**config.mk**
```make
export PLATFORM = asap7
export DESIGN_NAME = mult_div_unit
export DESIGN_NICKNAME = d
export VERILOG_FILES = /design/src/rtl/mdu_pkg.sv /design/src/rtl/restoring_div_step.sv /design/src/rtl/mult_div_unit.sv
export SDC_FILE = /design/constraint.sdc
export NUM_CORES = 1
export LEC_CHECK = 0
export ABC_AREA = 0
export BUFFER_PORTS_ARGS = -buffer_cell BUFx4_ASAP7_75t_R
export CAP_MARGIN = 10
export CORE_AREA = 1 1 23.8 24
export CORNER = WC
export CTS_CLUSTER_DIAMETER = 30
export DETAILED_ROUTE_END_ITERATION = 6
export DIE_AREA = 0 0 24.8 25
export HOLD_SLACK_MARGIN = 12.0
export PLACE_DENSITY = 0.93
export SYNTH_ARGS = -nofsm -noshare
export SYNTH_HDL_FRONTEND = slang
export SYNTH_SLANG_ARGS = --single-unit
```
**constraint.sdc**
```tcl
# times in ps, capacitances in fF
create_clock -name clk -period 1165 [get_ports clk]
set_input_delay 174.75 -clock clk [delete_from_list [all_inputs] [get_ports clk]]
set_output_delay 174.75 -clock clk [all_outputs]
set_load 5 [all_outputs]
```
**src/rtl/mdu_pkg.sv**
```systemverilog
// mdu_pkg: shared definitions for the multiply/divide unit.
//   - funct codes decoded by the MDU (F_*)
//   - FSM state encoding (S_IDLE, S_ITER, S_FIX, S_DONE)
//   - quotient returned on divide-by-zero (DIV0_QUOT, sliced to DATA_W by users)
package mdu_pkg;

  localparam logic [5:0] F_MULT  = 6'b011000;
  localparam logic [5:0] F_MULTU = 6'b011001;
  localparam logic [5:0] F_DIV   = 6'b011010;
  localparam logic [5:0] F_DIVU  = 6'b011011;
  localparam logic [5:0] F_MTHI  = 6'b010001;
  localparam logic [5:0] F_MTLO  = 6'b010011;
  localparam logic [5:0] F_MFHI  = 6'b010000;
  localparam logic [5:0] F_MFLO  = 6'b010010;

  typedef enum logic [1:0] {
    S_IDLE,
    S_ITER,
    S_FIX,
    S_DONE
  } mdu_state_e;

  // All-ones quotient on divide-by-zero; wide enough for any DATA_W up to 64.
  localparam logic [63:0] DIV0_QUOT = '1;

endpackage

```
**src/rtl/restoring_div_step.sv**
```systemverilog
// restoring_div_step: one combinational iteration of unsigned restoring division.
//   i_rem  : partial remainder (always < i_dvsr between steps)
//   i_quo  : dividend bits still to be consumed (MSB first) / quotient bits so far
//   i_dvsr : divisor magnitude
//   o_rem  : updated partial remainder
//   o_quo  : quotient register shifted left with the new quotient bit in bit 0
module restoring_div_step #(
  parameter int unsigned DATA_W = 32
) (
  input  logic [DATA_W-1:0] i_rem,
  input  logic [DATA_W-1:0] i_quo,
  input  logic [DATA_W-1:0] i_dvsr,
  output logic [DATA_W-1:0] o_rem,
  output logic [DATA_W-1:0] o_quo
);

  logic [DATA_W:0] w_shift;
  logic [DATA_W:0] w_diff;

  // One extra bit: the shifted remainder may reach 2*divisor-1.
  assign w_shift = {i_rem, i_quo[DATA_W-1]};
  assign w_diff  = w_shift - {1'b0, i_dvsr};

  // Since the remainder stays below the divisor, the top bit of the
  // difference is set exactly when the trial subtraction underflows.
  always_comb begin
    if (!w_diff[DATA_W]) begin
      o_rem = w_diff[DATA_W-1:0];
      o_quo = {i_quo[DATA_W-2:0], 1'b1};
    end else begin
      o_rem = w_shift[DATA_W-1:0];
      o_quo = {i_quo[DATA_W-2:0], 1'b0};
    end
  end

endmodule

```
**src/rtl/mult_div_unit.sv**
```systemverilog
// mult_div_unit: iterative multiply/divide unit owning the HI/LO registers.
//   clk, reset         : clock, synchronous active-high reset
//   start, funct       : issue strobe and operation code
//   operando_1/2       : rs / rt operands, latched when an op is accepted
//   busy               : high while a MULT*/DIV* is iterating or being fixed up
//   done               : one-cycle pulse after HI/LO were written by MULT*/DIV*
//   hi, lo             : architectural HI/LO
//   result             : hi for MFHI, lo for MFLO, zero otherwise
// Build option: define MDU_FAST_MULT_EN for a single-cycle multiplier; division
// stays iterative either way.
module mult_div_unit
  import mdu_pkg::*;
#(
  parameter int unsigned DATA_W = 32
) (
  input  logic              clk,
  input  logic              reset,
  input  logic              start,
  input  logic [5:0]        funct,
  input  logic [DATA_W-1:0] operando_1,
  input  logic [DATA_W-1:0] operando_2,
  output logic              busy,
  output logic              done,
  output logic [DATA_W-1:0] hi,
  output logic [DATA_W-1:0] lo,
  output logic [DATA_W-1:0] result
);

  localparam int unsigned CNT_W = $clog2(DATA_W);
  localparam logic [CNT_W-1:0] LAST_CNT = CNT_W'(DATA_W - 1);

`ifdef MDU_FAST_MULT_EN
  localparam mdu_state_e MUL_ENTRY = S_DONE;
`else
  localparam mdu_state_e MUL_ENTRY = S_ITER;
`endif

  mdu_state_e r_state, w_state_next;

  logic [CNT_W-1:0]    r_cnt;
  logic [DATA_W-1:0]   r_hi, r_lo;
  // Multiply: {partial product high, multiplier being shifted out}.
  // Divide:   {partial remainder, dividend shifting into quotient}.
  logic [2*DATA_W-1:0] r_acc;
  logic [DATA_W-1:0]   r_opa;      // multiplicand or divisor magnitude
  logic [DATA_W-1:0]   r_op1_raw;  // raw dividend, returned in HI on divide-by-zero
  logic                r_is_div;
  logic                r_neg_res;  // product / quotient must be negated
  logic                r_neg_rem;  // remainder takes the dividend's sign
  logic                r_div0;

  logic                w_accept;
  logic                w_is_mul, w_is_div, w_signed;
  logic                w_neg1, w_neg2;
  logic [DATA_W-1:0]   w_mag1, w_mag2;

  logic [DATA_W-1:0]   w_addend;
  logic [DATA_W:0]     w_mul_sum;
  logic [2*DATA_W-1:0] w_mul_next;
  logic [DATA_W-1:0]   w_rem_next, w_quo_next;

  logic [2*DATA_W-1:0] w_fix_prod;
  logic [DATA_W-1:0]   w_fix_quo, w_fix_rem;

  // ---------------------------------------------------------------------------
  // Issue decode
  // ---------------------------------------------------------------------------
  assign w_accept = start && ((r_state == S_IDLE) || (r_state == S_DONE));
  assign w_is_mul = (funct == F_MULT) || (funct == F_MULTU);
  assign w_is_div = (funct == F_DIV) || (funct == F_DIVU);
  assign w_signed = (funct == F_MULT) || (funct == F_DIV);

  assign w_neg1 = w_signed && operando_1[DATA_W-1];
  assign w_neg2 = w_signed && operando_2[DATA_W-1];
  assign w_mag1 = w_neg1 ? -operando_1 : operando_1;
  assign w_mag2 = w_neg2 ? -operando_2 : operando_2;

`ifdef MDU_FAST_MULT_EN
  logic [2*DATA_W-1:0] w_ext1, w_ext2, w_fast_prod;

  // Low 2*DATA_W bits of the product of sign/zero-extended operands equal the
  // signed/unsigned full product.
  assign w_ext1      = {{DATA_W{w_neg1}}, operando_1};
  assign w_ext2      = {{DATA_W{w_neg2}}, operando_2};
  assign w_fast_prod = w_ext1 * w_ext2;
`endif

  // ---------------------------------------------------------------------------
  // Iteration datapath
  // ---------------------------------------------------------------------------
  // Shift-add: add multiplicand to the upper half when the current multiplier
  // bit is set, then shift the whole accumulator right by one.
  assign w_addend   = r_acc[0] ? r_opa : '0;
  assign w_mul_sum  = {1'b0, r_acc[2*DATA_W-1:DATA_W]} + {1'b0, w_addend};
  assign w_mul_next = {w_mul_sum, r_acc[DATA_W-1:1]};

  restoring_div_step #(
    .DATA_W (DATA_W)
  ) u_div_step (
    .i_rem  (r_acc[2*DATA_W-1:DATA_W]),
    .i_quo  (r_acc[DATA_W-1:0]),
    .i_dvsr (r_opa),
    .o_rem  (w_rem_next),
    .o_quo  (w_quo_next)
  );

  // Sign correction. The 0x80..0 / -1 overflow falls out naturally: the
  // magnitude quotient 0x80..0 negates to itself and the remainder is zero.
  assign w_fix_prod = r_neg_res ? -r_acc : r_acc;
  assign w_fix_quo  = r_neg_res ? -r_acc[DATA_W-1:0] : r_acc[DATA_W-1:0];
  assign w_fix_rem  = r_neg_rem ? -r_acc[2*DATA_W-1:DATA_W] : r_acc[2*DATA_W-1:DATA_W];

  // ---------------------------------------------------------------------------
  // FSM
  // ---------------------------------------------------------------------------
  always_ff @(posedge clk) begin
    if (reset) begin
      r_state <= S_IDLE;
    end else begin
      r_state <= w_state_next;
    end
  end

  always_comb begin
    w_state_next = r_state;
    busy         = 1'b0;
    done         = 1'b0;
    unique case (r_state)
      S_IDLE, S_DONE: begin
        done         = (r_state == S_DONE);
        w_state_next = S_IDLE;
        if (start && w_is_div) begin
          w_state_next = S_ITER;
        end else if (start && w_is_mul) begin
          w_state_next = MUL_ENTRY;
        end
      end
      S_ITER: begin
        busy = 1'b1;
        if (r_cnt == LAST_CNT) begin
          w_state_next = S_FIX;
        end
      end
      S_FIX: begin
        busy         = 1'b1;
        w_state_next = S_DONE;
      end
      default: w_state_next = S_IDLE;
    endcase
  end

  // ---------------------------------------------------------------------------
  // Datapath and HI/LO
  // ---------------------------------------------------------------------------
  always_ff @(posedge clk) begin
    if (reset) begin
      r_cnt     <= '0;
      r_hi      <= '0;
      r_lo      <= '0;
      r_acc     <= '0;
      r_opa     <= '0;
      r_op1_raw <= '0;
      r_is_div  <= 1'b0;
      r_neg_res <= 1'b0;
      r_neg_rem <= 1'b0;
      r_div0    <= 1'b0;
    end else begin
      unique case (r_state)
        S_IDLE, S_DONE: begin
          if (w_accept) begin
            case (funct)
              F_MTHI: r_hi <= operando_1;
              F_MTLO: r_lo <= operando_1;
              F_MULT, F_MULTU: begin
`ifdef MDU_FAST_MULT_EN
                {r_hi, r_lo} <= w_fast_prod;
`else
                r_is_div  <= 1'b0;
                r_opa     <= w_mag1;
                r_acc     <= {{DATA_W{1'b0}}, w_mag2};
                r_neg_res <= w_neg1 ^ w_neg2;
                r_cnt     <= '0;
`endif
              end
              F_DIV, F_DIVU: begin
                r_is_div  <= 1'b1;
                r_opa     <= w_mag2;
                r_acc     <= {{DATA_W{1'b0}}, w_mag1};
                r_neg_res <= w_neg1 ^ w_neg2;
                r_neg_rem <= w_neg1;
                r_div0    <= (operando_2 == '0);
                r_op1_raw <= operando_1;
                r_cnt     <= '0;
              end
              default: ;
            endcase
          end
        end
        S_ITER: begin
          r_cnt <= r_cnt + 1'b1;
          if (r_is_div) begin
            r_acc <= {w_rem_next, w_quo_next};
          end else begin
            r_acc <= w_mul_next;
          end
        end
        S_FIX: begin
          if (!r_is_div) begin
            {r_hi, r_lo} <= w_fix_prod;
          end else if (r_div0) begin
            r_hi <= r_op1_raw;
            r_lo <= DIV0_QUOT[DATA_W-1:0];
          end else begin
            r_hi <= w_fix_rem;
            r_lo <= w_fix_quo;
          end
        end
        default: ;
      endcase
    end
  end

  assign hi = r_hi;
  assign lo = r_lo;

  always_comb begin
    result = '0;
    if (funct == F_MFHI) begin
      result = r_hi;
    end else if (funct == F_MFLO) begin
      result = r_lo;
    end
  end

endmodule

```
==> impl_metrics.yaml, run 1 <==
timing:
  setup_viol: 0
  finalCriticalPeriod_ps: 941.2
  timing.fmax_mhz: 1063
  holdWs_ps: 87.69
  timing_hold_violations_final: 0
  post-route-worst-setup-slack_ps: 223.8
  slew_headroom: 0.1040
  fin_worst_skew_ps: 10.63
  worst_pin_slew_ps: 286.7
  post-route-period-util: 0.8079
  timing.final.max_slew_violations: 0
  rsz0062_at_grt: "no"
  setup_tns_ps: 0
final_layout:
  insertedDiodeCount: 0
  drive_gt1_frac: 0.4388
  area_growth_syn_to_layout_pct: 1.938
  finalNonFillerCells: 2846
  postLayoutCoreUtil: 0.6306
  nets: 2745
  fin_area_um2: 325.1
placement:
  place_inst: 2822
  placed_cell_area_um2: 319.5
  place_congestion: 0.6340
  detailedPlace.worstSlack_ps: 236.2
  dp_hpwl_um: 6354
  portBuffers: 170
yosys:
  yosysWarnings: 1
  avgSynthCellArea_um2: 0.1144
  syn-num-nets: 2863
  synthArstFlopShare: 0
  syn_area_um2: 319.0
  yosysUniqueCellTypes: 46
  synthFlopType: "DFFHQNx1"
  ys_ff_latch: 203
  ys_seq_area_frac: 0.1856
  synth.most_common_cell: "BUFx2"
  synth_top_area_cell: "DFFHQNx1"
  synth_common_cells: "BUFx2, AO21x1, XNOR2x2"
  syn_inst: 2788
  netlist_top_cells_area: "DFFHQNx1, XNOR2x2, BUFx2"
  yosysTopAreaCellShare: 0.1856
pwr:
  fin_total_pwr_mw: 0.4830
  peakVddDrop_uv: 932.8
  leakage_nw: 5071
  power_density_mw_per_mm2: 1485
detailed_routing:
  avgViaCountPerCell: 9.500
  post-route-drc-count: 0
  wl_per_cell_um: 2.991
  first_pass_iters: 4
  dr.first_iter.drc_count: 812
  antenna_left: 0
  vias: 27037
  wl_um: 8511
clock_network:
  holdBufCountCts: 0
  ctsResizeCount: 0
  clock_path_buffers: 3
  clk_pin_slew_ps: 23
  cts_buffers: 14
  post-cts-setup-buffers: 0
  clkLatencyLatePin_ps: 120
  cts_tree: "built"
  clockRootBuffer: "BUFx8"
  cts-htree-levels: 1
  cts.sinks: 203
critical_path:
  critPathKind: "reg2reg"
  critPathArrivalTime_ps: 1050
  timing.critical_path.required_ps: 1274
  cp-end-kind: "flip-flop"
  start_kind: "flip-flop"
  worstPathMaxFanout: 31
floorplan:
  row_count: 84
  initial_utilization: 0.6186
  die_h_um: 25
  dieArea_um2: 620.0
  core_um2: 515.6
  die_w_um: 24.80
  pin_count: 171
grt:
  track_usage: 0.1593
  grt_pass1_wl_um: 12800
  overflow: 0
  grt_max_degree: 70
  grt_pass1_vias: 23540
worst_hold_path:
  min_path_type: "reg2reg"
outcome:
  outcome: "finished clean"
flow_run:
  cap_violations: 0
-- sequential cells by signal (all words and copies together), names as in the netlist --
| signal | cells |
|---|---|
| r_acc | 64 |
| hi | 32 |
| lo | 32 |
| r_op1_raw | 32 |
| r_opa | 32 |
| r_cnt | 5 |
| r_state | 2 |
| r_div0 | 1 |
| r_is_div | 1 |
| r_neg_rem | 1 |
| r_neg_res | 1 |
-- power by group --
part / switching (mW) / internal, mW / total [mW] / leakage [nW]
Combinational: 0.0860 / 0.0717 / 0.162 / 4440
Clock: 0.0642 / 0.0722 / 0.137 / 114
Sequential: 0.00797 / 0.176 / 0.184 / 518
Total: 0.158 / 0.320 / 0.483 / 5070
-- critical path, stage by stage (launching register included) --
cell	delay (ps)
DFFHQNx1	155
INVx1	81
OA211x2	85
AO21x1	43
OA211x2	56
AO211x2	44
AO221x1	47
XNOR2x2	127
BUFx5	101
AND2x2	42
XNOR2x2	52
OA211x2	49
AO21x1	36
-- final timing paths --
check                   end  cells past startpoint  slack [ps]  startpoint
setup / recovery  r_acc[54]                     12         224   r_acc[41]
hold / removal        hi[7]                      1          88       hi[7]
hold reg to reg       hi[7]                      1          88       hi[7]
setup reg to reg  r_acc[54]                     12         224   r_acc[41]
-- layout make-up --
type                    instances  area (um2)
well taps                     168       4.899
clock buffers                  20       5.088
fillers                      2367       190.5
flip-flops and latches        203       59.30
inverters                     174       7.684
clock inverters                 4      0.5832
repair buffers                209       20.56
multi-input cells            2068       227.0
-- placed cells by master, fill, tap and decap left out, types with 6 or more instances in the layout --
master,Yosys,final
XNOR2x1,6,6
BUFx2,339,30
OAI22x1,14,14
AOI21x1,46,46
AND3x1,94,94
AO21x1,269,269
AO221x1,47,47
XNOR2x2,219,219
OA211x2,155,155
BUFx4,0,169
OAI21x1,43,43
AND5x1,11,11
INVx1,174,171
XOR2x2,23,23
OA22x2,9,9
OA222x2,40,40
OR3x1,140,140
AND2x2,199,199
NOR2x1,138,138
MAJx2,35,35
BUFx16f,0,12
NAND2x1,159,159
OR2x2,67,67
AO32x1,31,31
AOI211x1,34,34
OR5x1,13,13
AO22x1,10,10
OR4x1,34,34
AND4x1,29,29
OA21x2,162,162
DFFHQNx1,203,199
-- layer usage --
layer / vias up / wire (um) / share of wire / track usage
M1: 9495 / - / - / -
M2: 14266 / 2450 / 0.29 / 0.3556
M3: 2928 / 4271 / 0.50 / 0.3426
M4: 328 / 1493 / 0.18 / 0.04076
M5: 18 / 286 / 0.034 / 0.02914
M6: 2 / 8 / 0.00094 / 0
M7: - / 0 / 0 / 0
-- kinds of logic (layout without fill, tap and decap cells) --
| family | Yosys count | in the layout | share of synthesized area |
|---|---|---|---|
| AOI/OAI and AO/OA | 878 | 878 | 0.3142 |
| xor gates and xnor gates | 248 | 248 | 0.1250 |
| adders and majority gates | 37 | 37 | 0.01568 |
| buffers and inverters | 517 | 407 | 0.1026 |
| DFF | 203 | 203 | 0.1856 |
| and+or+nand+nor | 905 | 905 | 0.2569 |
No activity file was read; power rests on OpenSTA's default activity.
==> run 2: changes to the inputs <==
==> constraint.sdc (replaced) <==
# times in ps, capacitances in fF
create_clock -name clk -period 990 [get_ports clk]
set_input_delay 148.5 -clock clk [delete_from_list [all_inputs] [get_ports clk]]
set_output_delay 148.5 -clock clk [all_outputs]
set_load 5 [all_outputs]
==> run 2 against run 1 <==
- flip-flop and latch count unchanged
- sequential share of layout area down 0.16 points
- sequential power increased by 17%
- global-route usage fell by 0.13 points
- core utilization rose by 0.56 points
- register-to-register slack got worse by 89 ps
- fmax increased by 10%
==> impl_metrics.yaml, run 2 (same netlist as run 1, synthesis figures left out) <==
detailed_routing:
  dr.first_iter.drc_count: 867
  wl_um: 8462
  post-route-drc-count: 0
  wl_per_cell_um: 2.945
  first_pass_iters: 5
  antenna_left: 0
  vias: 26821
  avgViaCountPerCell: 9.336
final_layout:
  area_growth_syn_to_layout_pct: 2.839
  largest_register: "r_acc"
  nets: 2772
  postLayoutCoreUtil: 0.6362
  final_common_cell: "AO21x1"
  drive_gt1_frac: 0.4444
  largest_reg_flops: 64
  fillers: 2357
  most-common-layout-cells: "AO21x1, XNOR2x2, AND2x2, DFFHQNx1, INVx1"
  insertedDiodeCount: 0
  finalNonFillerCells: 2873
  fin_area_um2: 328.0
timing:
  setup_tns_ps: 0
  timing_hold_violations_final: 0
  timing.fmax_mhz: 1170
  holdWs_ps: 86.33
  finalCriticalPeriod_ps: 854.7
  timing.final.max_slew_violations: 0
  setup_viol: 0
  rsz0062_at_grt: "no"
  post-route-period-util: 0.8633
  fin_worst_skew_ps: 13.69
  slew_headroom: 0.08351
  post-route-worst-setup-slack_ps: 135.3
  worst_pin_slew_ps: 293.3
clock_network:
  cts.sinks: 203
  cts_buffers: 14
  clkLatencyLatePin_ps: 123
  ctsResizeCount: 0
  clock_path_buffers: 3
  post-cts-setup-buffers: 0
  clk_pin_slew_ps: 27
  cts-htree-levels: 1
  clockRootBuffer: "BUFx8"
  holdBufCountCts: 0
  cts_tree: "built"
critical_path:
  critPathArrivalTime_ps: 963
  ff2ff_path_depth: 14
  timing.critical_path.required_ps: 1098
  reg2reg_slack_ps: 135
  cp-end-kind: "flip-flop"
  start_kind: "flip-flop"
  worstPathMaxFanout: 20
  critPathKind: "reg2reg"
placement:
  place_congestion: 0.6341
  portBuffers: 170
  place_inst: 2849
  detailedPlace.worstSlack_ps: 87.70
  dp_hpwl_um: 6358
  placed_cell_area_um2: 321.6
floorplan:
  row_count: 84
  dieArea_um2: 620.0
  die_w_um: 24.80
  pin_count: 171
  core_um2: 515.6
  initial_utilization: 0.6186
  die_h_um: 25
grt:
  grt_pass1_vias: 23613
  grt_max_degree: 76
  overflow: 0
  track_usage: 0.1580
  grt_pass1_wl_um: 12670
pwr:
  fin_total_pwr_mw: 0.5777
  peakVddDrop_uv: 1467
  power_density_mw_per_mm2: 1761
  leakage_nw: 5139
worst_hold_path:
  min_path_type: "reg2reg"
  min_path_cells: 1
outcome:
  outcome: "finished clean"
flow_run:
  cap_violations: 0
run 2: report_power, final:
group / internal (mW) / switching [mW]
sequential: 0.207 / 0.00892
combinational: 0.0847 / 0.101
clock: 0.0948 / 0.0763
run 2: area by class of cell:
type / instances / area (um2) / area share
Clock buffer: 21 / 5.613 / 0.01711
Inverter: 174 / 7.684 / 0.02342
Timing Repair Buffer: 236 / 22.72 / 0.06925
Clock inverter: 3 / 0.7727 / 0.002356
Multi-Input combinational cell: 2068 / 227.0 / 0.6922
Sequential cell: 203 / 59.30 / 0.1808
Tap cell: 168 / 4.899 / 0.01493
run 2: final timing paths:
check	from	endpoint
setup / recovery	r_opa[0]	r_acc[56]
hold / removal	hi[0]	hi[0]
setup reg to reg	r_opa[0]	r_acc[56]
hold reg to reg	hi[0]	hi[0]
run 2: metal layers:
metal / up-vias / global-route usage / wire length [um]
M1: 9550 / - / -
M2: 14094 / 0.3394 / 2397
M3: 2842 / 0.3396 / 4220
M4: 329 / 0.04675 / 1485
M5: 4 / 0.03662 / 350
M6: 2 / 0.0001011 / 1
M7: - / 0.001181 / 6
run 2: critical path, cell delays in order, from the launching register on:
cell,delay (ps)
DFFHQNx1,97
INVx1,34
AND2x2,40
FAx1,40
MAJx2,58
MAJx2,50
AO21x1,55
AO211x2,47
AO221x1,47
XNOR2x2,84
BUFx2,101
NOR2x1,33
OR5x1,68
AO21x1,35
AO32x1,46
==> run 3: changes to the inputs <==
--- a/config.mk
+++ b/config.mk
@@ -8,11 +8,13 @@
 export ABC_AREA = 0
 export BUFFER_PORTS_ARGS = -buffer_cell BUFx4_ASAP7_75t_R
 export CAP_MARGIN = 10
-export CORE_AREA = 1 1 23.8 24
+export CELL_PAD_IN_SITES_DETAIL_PLACEMENT = 2
+export CELL_PAD_IN_SITES_GLOBAL_PLACEMENT = 2
+export CORE_AREA = 1 1 29.4 29.6
 export CORNER = WC
 export CTS_CLUSTER_DIAMETER = 30
 export DETAILED_ROUTE_END_ITERATION = 6
-export DIE_AREA = 0 0 24.8 25
+export DIE_AREA = 0 0 30.4 30.6
 export HOLD_SLACK_MARGIN = 12.0
 export PLACE_DENSITY = 0.93
 export SYNTH_ARGS = -nofsm -noshare
==> run 3 against run 2 <==
- critical path depth down 3
- sequential share of layout area fell by 0.16 points
- fmax is 0.46% higher
- non-clock buffer count up 4
- combinational power is 4% higher
==> impl_metrics.yaml, run 3 (same netlist as run 1, synthesis figures left out) <==
grt:
  grt_pass1_wl_um: 15170
  m3_usage: 0.2901
  grt_use_m2: 0.2856
  top_usage_layer: "M3"
  overflow: 0
  grt_pass1_vias: 25167
  globalRoutem4Util: 0.02551
  grt_max_degree: 71
  track_usage: 0.1292
timing:
  slew_headroom: 0.09244
  rsz0062_at_grt: "no"
  post-route-period-util: 0.8593
  holdWs_ps: 65.22
  fin_worst_skew_ps: 11.39
  timing.final.max_slew_violations: 0
  post-route-worst-setup-slack_ps: 139.3
  setup_tns_ps: 0
  timing_hold_violations_final: 0
  finalCriticalPeriod_ps: 850.7
  setup_viol: 0
  worst_pin_slew_ps: 290.4
  timing.fmax_mhz: 1175
detailed_routing:
  wl_per_cell_um: 3.503
  wl_um: 10410
  route.m4.wl_um: 1081
  dr.first_iter.drc_count: 684
  first_pass_iters: 4
  post-route-drc-count: 0
  avgViaCountPerCell: 9.162
  m3_length_um: 5414
  wl_m2_um: 3660
  antenna_left: 0
  vias: 27228
critical_path:
  crit_buf_inv: 2
  worst_path_most_repeated_cell: "AO21x1"
  timing.rr.end: "r_acc[62]"
  path_cells: "BUFx5, BUFx2, OR5x1, AND3x1, OAI22x1, AO211x2, AO21x1, AO21x1, XNOR2x2, OA211x2, AO21x1"
  cpMaxStageDelayCell: "DFFHQNx3"
  start_kind: "flip-flop"
  critPathKind: "reg2reg"
  cp-startpoint: "r_acc[0]"
  timing.critical_path.required_ps: 1104
  critPathArrivalTime_ps: 964
  reg2reg_slack_ps: 139
  ff2ff_path_depth: 11
  rr_startpoint: "r_acc[0]"
  critPathTopFamily: "compound AO/OA/AOI/OAI gates"
  critPathMaxStageDelay_ps: 144
  worstPathMaxFanout: 45
  cp-end-kind: "flip-flop"
clock_network:
  cts_tree: "built"
  clkLatencyLatePin_ps: 123
  cts_buffers: 14
  cts.sinks: 203
  clock_path_buffers: 3
  ctsResizeCount: 0
  holdBufCountCts: 0
  clk_pin_slew_ps: 24
  cts-htree-levels: 1
  clockRootBuffer: "BUFx8"
  post-cts-setup-buffers: 0
placement:
  placed_cell_area_um2: 324.9
  portBuffers: 170
  place_inst: 2948
  detailedPlace.worstSlack_ps: 73.99
  dp_hpwl_um: 7924
  place_congestion: 0.6170
final_layout:
  fillers: 4893
  drive_gt1_frac: 0.4452
  regArea_um2: 59.30
  nets: 2776
  largest_register: "r_acc"
  fin_area_um2: 331.0
  multi_input_area_um2: 227.0
  postLayoutCoreUtil: 0.4118
  largest_reg_flops: 64
  insertedDiodeCount: 0
  final_common_cell: "AO21x1"
  finalNonFillerCells: 2972
  area_growth_syn_to_layout_pct: 3.771
  most-common-layout-cells: "AO21x1, XNOR2x2, AND2x2, DFFHQNx1, INVx1"
floorplan:
  pin_count: 171
  initial_utilization: 0.3969
  row_count: 105
  die_h_um: 30.60
  dieArea_um2: 930.2
  core_um2: 803.7
  die_w_um: 30.40
worst_hold_path:
  hold_end: "hi[28]"
  min_path_type: "in2reg"
  hp-start: "reset"
  min_path_cells: 3
pwr:
  power.net_switching_mw: 0.1923
  p_clk_frac: 0.299
  fin_total_pwr_mw: 0.5905
  peakVddDrop_uv: 943.5
  seq_power_share: 0.367
  pwr-share-comb: 0.334
  p_sw_frac: 0.3257
  leakage_nw: 5149
  p_int_mw: 0.3931
  power_density_mw_per_mm2: 1784
flow_run:
  cap_violations: 0
outcome:
  outcome: "finished clean"
run 3: area by class of cell:
cell class | instances | area share
Multi-Input combinational cell | 2068 | 0.6859
Sequential cell | 203 | 0.1791
Timing Repair Buffer | 240 | 0.06995
Inverter | 174 | 0.02326
Tap cell | 263 | 0.02317
Clock buffer | 23 | 0.01824
Clock inverter | 1 | 0.0003083
run 3: how the worst max path moves through the flow:
stage,endpoint,depth (start not counted)
floorplan,r_acc[51],20
global placement,r_acc[26],12
detailed placement,r_acc[26],12
CTS,r_acc[56],12
global route,r_acc[56],12
finish,r_acc[62],11
run 3: routing by layer:
metal | part of all wire | vias to the layer above
M3 | 0.52 | 1898
M2 | 0.35 | 15522
M5 | 0.024 | 2
M6 | 0 | 0
M1 | - | 9560
M4 | 0.10 | 246
M7 | 0 | -
run 3: power groups by stage:
stage	combinational, mW	clock, mW	sequential, mW
after global routing	0.203	0.181	0.217
after global placement	0.190	0	0.223
after detailed placement	0.194	0	0.223
final	0.197	0.177	0.217
after floorplan	0.155	0	0.219
after CTS	0.195	0.176	0.217
run 3: tightest hold or removal path, stage by stage:
cell,delay (ps)
BUFx6f,22
OR3x1,24
INVx1,10
